`src/rtl/uart_pkg.sv`:
```
// uart_pkg: shared UART state type, parity codes and bit-timing helper
package uart_pkg;
  typedef enum logic [2:0] {IDLE, START, DATA, PARITY, STOP} tx_state_t;
  localparam int PAR_NONE = 0;
  localparam int PAR_EVEN = 1;
  localparam int PAR_ODD  = 2;
  function automatic int calc_divisor(input int clk_freq, input int baud);
    return clk_freq / baud;
  endfunction
endpackage

```
`src/rtl/uart_baud_cnt.sv`:
```
// uart_baud_cnt: bit-period counter, restartable, flags the last clock of each bit
module uart_baud_cnt #(
  parameter int DIVISOR = 434
) (
  input  logic clk,
  input  logic rst,
  input  logic en,
  input  logic clr,
  output logic bit_end
);
  localparam int CW = $clog2(DIVISOR);
  logic [CW-1:0] cnt_q, cnt_d;
  always_comb begin
    bit_end = en && cnt_q == CW'(DIVISOR - 1);
    cnt_d = (clr || !en || bit_end) ? '0 : cnt_q + 1'b1;
  end
  always_ff @(posedge clk) cnt_q <= rst ? '0 : cnt_d;
endmodule

```
`src/rtl/uart_tx.sv`:
```
// uart_tx: valid/ready byte in, LSB-first start/data/parity/stop frame out
module uart_tx #(
  parameter int CLK_FREQ  = 50_000_000,
  parameter int BAUD_RATE = 115200,
  parameter int PARITY    = 0,
  parameter int STOP_BITS = 1
) (
  input  logic       clk,
  input  logic       rst_,
  input  logic [7:0] tx_data,
  input  logic       tx_valid,
  output logic       tx_ready,
  output logic       tx_serial,
  output logic       tx_busy,
  output logic       tx_done
);
  import uart_pkg::*;
  localparam int DIVISOR = calc_divisor(CLK_FREQ, BAUD_RATE);
  if (STOP_BITS < 1 || STOP_BITS > 2 || PARITY < 0 || PARITY > 2 || DIVISOR < 2) begin : g_bad_params
    $error("uart_tx: illegal STOP_BITS/PARITY/DIVISOR");
  end
  tx_state_t state_q, state_d;
  logic [7:0] shreg_q, shreg_d;
  logic [2:0] idx_q, idx_d;
  logic par_q, par_d, serial_q, serial_d, done_q, done_d;
  logic hs, bit_end;
  assign tx_ready  = state_q == IDLE && !rst_;
  assign tx_busy   = state_q != IDLE;
  assign tx_serial = serial_q;
  assign tx_done   = done_q;
  assign hs        = tx_valid && tx_ready;
  uart_baud_cnt #(.DIVISOR(DIVISOR)) u_baud (
    .clk(clk),
    .rst(rst_),
    .en(tx_busy),
    .clr(hs),
    .bit_end(bit_end)
  );
  always_comb begin
    state_d  = state_q;
    shreg_d  = shreg_q;
    idx_d    = idx_q;
    par_d    = par_q;
    serial_d = serial_q;
    done_d   = 1'b0;
    case (state_q)
      IDLE: if (hs) begin
        state_d  = START;
        shreg_d  = tx_data;
        idx_d    = '0;
        par_d    = (PARITY == PAR_ODD) ? ~^tx_data : ^tx_data;
        serial_d = 1'b0;
      end
      START: if (bit_end) begin
        state_d  = DATA;
        serial_d = shreg_q[0];
      end
      DATA: if (bit_end) begin
        shreg_d  = shreg_q >> 1;
        idx_d    = idx_q + 1'b1;
        serial_d = shreg_q[1];
        if (idx_q == 3'd7) begin
          idx_d = '0;
          if (PARITY != PAR_NONE) begin
            state_d  = uart_pkg::PARITY;
            serial_d = par_q;
          end else begin
            state_d  = STOP;
            serial_d = 1'b1;
          end
        end
      end
      uart_pkg::PARITY: if (bit_end) begin
        state_d  = STOP;
        serial_d = 1'b1;
      end
      STOP: if (bit_end) begin
        idx_d = idx_q + 1'b1;
        if (idx_q == 3'(STOP_BITS - 1)) begin
          state_d = IDLE;
          idx_d   = '0;
          done_d  = 1'b1;
        end
      end
      default: state_d = IDLE;
    endcase
  end
  always_ff @(posedge clk) begin
    if (rst_) begin
      state_q  <= IDLE;
      shreg_q  <= '0;
      idx_q    <= '0;
      par_q    <= 1'b0;
      serial_q <= 1'b1;
      done_q   <= 1'b0;
    end else begin
      state_q  <= state_d;
      shreg_q  <= shreg_d;
      idx_q    <= idx_d;
      par_q    <= par_d;
      serial_q <= serial_d;
      done_q   <= done_d;
    end
  end
endmodule

```
`config.mk`:
```
export PLATFORM = asap7
export DESIGN_NAME = uart_tx
export DESIGN_NICKNAME = d
export VERILOG_FILES = /design/src/rtl/uart_pkg.sv /design/src/rtl/uart_baud_cnt.sv /design/src/rtl/uart_tx.sv
export SDC_FILE = /design/constraint.sdc
export NUM_CORES = 1
export LEC_CHECK = 0
export BUFFER_PORTS_ARGS = -buffer_cell BUFx2_ASAP7_75t_R
export CAP_MARGIN = 25
export CORE_MARGIN = 3
export CORE_UTILIZATION = 59
export CORNER = TC
export DETAILED_ROUTE_END_ITERATION = 6
export PLACE_DENSITY_LB_ADDON = 0.3
export SETUP_SLACK_MARGIN = 15.0
export SYNTH_ARGS = -nofsm -noshare
export SYNTH_HDL_FRONTEND = slang
export SYNTH_SLANG_ARGS = --single-unit
export TNS_END_PERCENT = 1
```
`constraint.sdc`:
```
# times in ps, capacitances in fF
create_clock -name clk -period 330 [get_ports clk]
set_input_delay 16.5 -clock clk [delete_from_list [all_inputs] [get_ports clk]]
set_output_delay 16.5 -clock clk [all_outputs]
set_load 3 [all_outputs]
```
==> metrics, run 1 <==
worst r2r src state_q[2]; largest net degree at the start of global routing 18; via count 1560; # fillers 177; share of layout cells above drive strength 1 0.3115; aggregate global routing overflow 0; Initial Util 0.6311; CTS root buffer BUFx2; Ant. Diodes 0; io pins 15; Seq/Total Area, Yosys 0.3399; Initial DRC Count 75; die height 12.03 µm; final wirelength between 400 and 500 µm; R2R depth 6; DP Worst Slack 39.97 ps; clock transition at the registers of the reported paths 44 ps; Placement Cell Area approximately 23 µm²; Main synth FF type DFFHQNx1; Total Routing Usage GR 0.03351; post-synthesis register bit count 25; Worst Skew about 5.0 ps; Hold Vio Cnt, Final 0; die width 12.03 µm; Final Slew Violations 0; unrepaired setup endpoints after global routing false; CTS sink cnt 25; CP startpoint kind register; post-layout min period 291.8 ps; commonest non-fill, non-tap cells in the layout DFFHQNx1 (25), BUFx2 (21), NAND2x1 (18), AND3x1 (17), AO21x1 (17); commonest non-fill, non-tap cell in the layout DFFHQNx1; Resize count post-CTS 0; P&R area growth vs syn 12.44%; core area 33.99 µm²; CTS tree done; routability congestion estimate 0.5272; P per Cell Area 10160 mW/mm²; kind of critical path register to register; syn_area_per_cell 0.1308 µm²; Worst R2R Setup Slack 38 ps; Critical Path Sink Type register; slew margin rel. 0.6512; critical path arrival approximately 330 ps; Post-DP HPWL approximately 300 µm; number of distinct library cells after synthesis 30; H-tree Lvls 1; DRT antenna net count 0; die footprint 144.7 µm²; worst-skew pair later-pin latency 51 ps; Hold Startpoint tx_data[4]; post-route cell area around 24 µm²; Site Rows 21; Fmax 3.427 GHz; Cell Area, Synth between 20 and 25 µm²; CTS buffer count 3; vias in the first global route 1470; Pre-antenna DRT Iters 3; drt via density approximately 6.9; Finished Core Util 0.7096; CP Max Fanout 8; status complete, no violations; DR WL/cell 1.813 µm; Ys Warns 1; MaxCap Viol Count 0; cells after synthesis 164; Worst Hold End shreg_q[4]; Pleak 0.02051 µW; reg-to-reg critical path endpoint state_q[0]; Post-CTS Setup Repair Bufs 0; worst hold slack around 3 ps; first-pass GRT wire length 669 µm; Nets 195; clock buffer depth 2; detailed-route DRC error count 0; period utilization 0.8842; Buffers on Ports 14; worst endpoint required time 370 ps; post-synthesis async set-or-reset flop share 0; setup TNS 0 ps; Max VDD drop about 2.8 mV; Post-Syn Nets 175; final setup vio count 0; Worst Tran Pin Value ~110 ps; hold path depth 4; HP Class input pin to register; fin worst setup slack 38.20 ps
[synth_stat cells (all sizes together), types with 2 or more instances]
cell | instances | share of area
AO31 | 2 | 0.022
AND2 | 4 | 0.019
OA211 | 8 | 0.044
NOR2 | 5 | 0.020
AND5 | 2 | 0.019
OA21 | 3 | 0.014
INV | 13 | 0.027
OR4 | 5 | 0.024
DFFHQN | 25 | 0.34
AOI21 | 5 | 0.027
OR3 | 6 | 0.024
OR2 | 3 | 0.012
BUF | 10 | 0.042
AOI211 | 9 | 0.073
AND3 | 17 | 0.069
AND4 | 4 | 0.020
NAND2 | 18 | 0.073
AO21 | 17 | 0.069
XOR2 | 3 | 0.022
[sequential cells by signal, indices dropped and copies added, names as in the netlist]
signal	cells
idx_q	3
state_q	3
shreg_q	8
tx_serial	1
tx_done	1
u_baud.cnt_q	9
[worst max path at each step]
stage | start | to | slack [ps] | cells after the start
floorplan | u_baud.cnt_q[0] | u_baud.cnt_q[8] | 66 | 5
global placement | state_q[2] | state_q[2] | 45 | 6
detailed placement | state_q[2] | state_q[2] | 40 | 6
CTS | state_q[2] | state_q[2] | 41 | 6
global route | state_q[1] | shreg_q[4] | 32 | 6
finish | state_q[2] | state_q[0] | 38 | 6
[report_power, final]
part	switching [µW]	internal [µW]	total (µW)
logic	39.5	38.9	78.5
clock network	27.8	22.1	49.9
registers	12.9	104	117
[layer usage]
| metal | GRT usage | vias to the layer above | part of all wire | wire, µm |
|---|---|---|---|---|
| M7 | 0 | - | 0 | 0 |
| M6 | 0 | 0 | 0 | 0 |
| M5 | 0.01015 | 0 | 0.042 | 17 |
| M4 | 0.01214 | 16 | 0.088 | 36 |
| M3 | 0.06689 | 93 | 0.50 | 202 |
| M2 | 0.07267 | 825 | 0.37 | 151 |
| M1 | - | 626 | - | - |
[worst max-delay path, cell delays in order (launching register included)]
cell,delay [ps]
DFFHQNx1,85
BUFx3,40
XOR2x2,37
NAND2x1,20
AO22x1,44
NAND2x1,21
AO33x2,33
[cell type report]
type	count	area [µm²]	area share
clock buffer	4	0.4228	0.01753
inverter	13	0.5832	0.02418
multi-input combinational	116	12.67	0.5254
sequential	25	7.290	0.3023
tap	42	1.225	0.05079
timing repair buffer	25	1.925	0.07981
[cell families after synthesis]
kind of cell | share of synthesized area
compound gates | 0.2733
xor+xnor | 0.02243
buf+inv | 0.06934
flops | 0.3399
simple gates | 0.2950
[through the flow]
| step | instances | total power [µW] |
|---|---|---|
| after floorplan | 164 | 185.9 |
| after global placement | 217 | 196.2 |
| after detailed placement | 217 | 197.9 |
| after CTS | 225 | 245.2 |
| after global routing | 225 | 251.2 |
| final | 225 | 245.0 |
[repair_timing]
action                                  in CTS  in global routing
hold buffers                                 4                  0
endpoints found under the hold margin        3                  0
endpoints found under the setup margin       0                  0
(Power assumes the default switching activity.)
==> inputs of run 2 (changes only) <==
--- a/config.mk
+++ b/config.mk
@@ -12,7 +12,8 @@
 export CORNER = TC
 export DETAILED_ROUTE_END_ITERATION = 6
 export PLACE_DENSITY_LB_ADDON = 0.3
-export SETUP_SLACK_MARGIN = 15.0
+export SETUP_SLACK_MARGIN = 10.0
+export SKIP_LAST_GASP = 1
 export SYNTH_ARGS = -nofsm -noshare
 export SYNTH_HDL_FRONTEND = slang
 export SYNTH_SLANG_ARGS = --single-unit
==> constraint.sdc (replaced) <==
# times in ps, capacitances in fF
create_clock -name clk -period 290 [get_ports clk]
set_input_delay 14.5 -clock clk [delete_from_list [all_inputs] [get_ports clk]]
set_output_delay 14.5 -clock clk [all_outputs]
set_load 3 [all_outputs]
==> metrics, run 2 (synthesis results as in run 1) <==
core area 33.99 µm² (unchanged); CTS buffer count 3 (unchanged); HP Class input pin to register (unchanged); post-layout min period 271.3 ps (was 291.8 ps); Final Slew Violations 0 (unchanged); status complete, no violations (unchanged); Post-DP HPWL 317 µm (was 304.5 µm); first-pass GRT wire length 704 µm (was 669 µm); Worst R2R Setup Slack 19 ps (was 38 ps); worst r2r src state_q[0] (was state_q[2]); clock transition at the registers of the reported paths 48 ps (was 44 ps); P&R area growth vs syn 18.15% (was 12.44%); P per Cell Area 12130 mW/mm² (was 10160 mW/mm²); slowest CP cell DFFHQNx1 (unchanged); register with the most flip-flops u_baud.cnt_q (unchanged); Cell Chain, Critical Path BUFx3 -> AND5x2 -> NAND2x1 -> OA211x2 -> AOI211x1 (was BUFx3 -> XOR2x2 -> NAND2x1 -> AO22x1 -> NAND2x1 -> AO33x2); Worst Skew 5.798 ps (was 5.016 ps); H-tree Lvls 1 (unchanged); aggregate global routing overflow 0 (unchanged); power consumption 307.5 µW (was 245.0 µW); critical path arrival 307 ps (was 332 ps); worst-skew pair later-pin latency 53 ps (was 51 ps); final setup vio count 0 (unchanged); Top Registers u_baud.cnt_q: 9 flops, shreg_q: 8 flops (unchanged); largest net degree at the start of global routing 18 (unchanged); die footprint 144.7 µm² (unchanged); Critical Path Sink Type register (unchanged); Hold Vio Cnt, Final 0 (unchanged); CP Max Fanout 17 (was 8); CTS tree done (unchanged); Worst Tran Pin Value 81.18 ps (was 111.6 ps); Pleak 0.02284 µW (was 0.02051 µW); routability congestion estimate 0.5111 (was 0.5272); kind of critical path register to register (unchanged); Site Rows 21 (unchanged); number of flip-flops in the largest register 9 (unchanged); MaxCap Viol Count 0 (unchanged); worst hold slack 1.808 ps (was 3.008 ps); worst setup path end shreg_q[5] (was state_q[0]); Largest stage delay, worst path 82 ps (was 85 ps); Total Routing Usage GR 0.03499 (was 0.03351); Initial Util 0.6311 (unchanged); die width 12.03 µm (unchanged); clock buffer depth 2 (unchanged); setup TNS 0 ps (unchanged); via count 1575 (was 1560); DRT antenna net count 0 (unchanged); CTS sink cnt 25 (unchanged); die height 12.03 µm (unchanged); Nets 206 (was 195); share of layout cells above drive strength 1 0.3557 (was 0.3115); vias in the first global route 1569 (was 1470); drt via density 6.674 (was 6.933); Buffers on Ports 14 (unchanged); CP startpoint kind register (unchanged); commonest non-fill, non-tap cells in the layout BUFx2 (24), DFFHQNx1 (24), NAND2x1 (18), AND3x1 (17), AO21x1 (17) (was DFFHQNx1 (25), BUFx2 (21), NAND2x1 (18), AND3x1 (17), AO21x1 (17)); period utilization 0.9354 (was 0.8842); CTS root buffer BUFx2 (unchanged); R2R depth 5 (was 6); reg-to-reg critical path endpoint shreg_q[5] (was state_q[0]); Initial DRC Count 88 (was 75); Fmax 3.686 GHz (was 3.427 GHz); unrepaired setup endpoints after global routing false (unchanged); Ant. Diodes 0 (unchanged); CP startpoint state_q[0] (was state_q[2]); slew margin rel. 0.7463 (was 0.6512); worst endpoint required time 326 ps (was 370 ps); DR WL/cell 1.809 µm (was 1.813 µm); detailed-route DRC error count 0 (unchanged); final wirelength 427 µm (was 408 µm); Pre-antenna DRT Iters 4 (was 3); io pins 15 (unchanged); Max VDD drop 4.526 mV (was 2.838 mV)
-- run 2: worst max-delay path: cells and delay by family (launching register included) --
kind,cells,cell delay (ps)
AND/OR/NAND/NOR,2,82
AO/OA/AOI/OAI,2,53
buffers and inverters,1,33
flip-flops,1,82
-- run 2: metal layers --
layer	part of all wire	wire, µm	global-route usage
M6	0	0	0
M7	0	0	0
M3	0.53	226	0.07468
M2	0.36	154	0.07131
M4	0.063	27	0.01079
M5	0.044	19	0.01152
-- run 2: worst min-delay path by stage --
stage / start / cells after the start / to
final: tx_data[2] / 4 / shreg_q[2]
after global routing: tx_data[5] / 4 / shreg_q[5]
after CTS: tx_data[3] / 4 / shreg_q[3]
after detailed placement: tx_data[7] / 2 / shreg_q[7]
after global placement: tx_data[7] / 2 / shreg_q[7]
after floorplan: tx_data[7] / 1 / shreg_q[7]
-- run 2: where the power goes --
| group | leakage [µW] | internal (µW) | switching, µW | total, µW |
|---|---|---|---|---|
| Clock | 0.000921 | 44.8 | 33.6 | 78.5 |
| Sequential | 0.00557 | 118 | 10.6 | 129 |
| Combinational | 0.0163 | 50.3 | 50.1 | 100 |
| Total | 0.0228 | 213 | 94.3 | 307 |
-- run 2: final cells by class --
type                    count  area (µm²)
clock buffers               4      0.6561
well taps                  42       1.225
fillers                   174       8.646
flip-flops and latches     25       7.305
multi-input cells         116       12.67
repair buffers             36       2.901
inverters                  13      0.5832
-- run 2: repair_timing --
item,4_1_cts,5_1_grt
hold endpoints to repair,3,3
resized for setup,0,1
hold buffers,4,3
setup buffers,0,0
setup endpoints to repair,0,2
-- run 2: per-stage QoR --
stage,worst slack (ps),cell area (µm²),utilization,instances
2_1_floorplan,26.43,21.45,-,164
3_3_place_gp,27.14,24.16,0.7109,225
3_5_place_dp,23.03,24.16,0.7109,225
4_1_cts,14.72,25.11,0.7387,233
5_1_grt,11.69,25.34,0.7456,236
6_report,18.72,25.34,0.7456,236
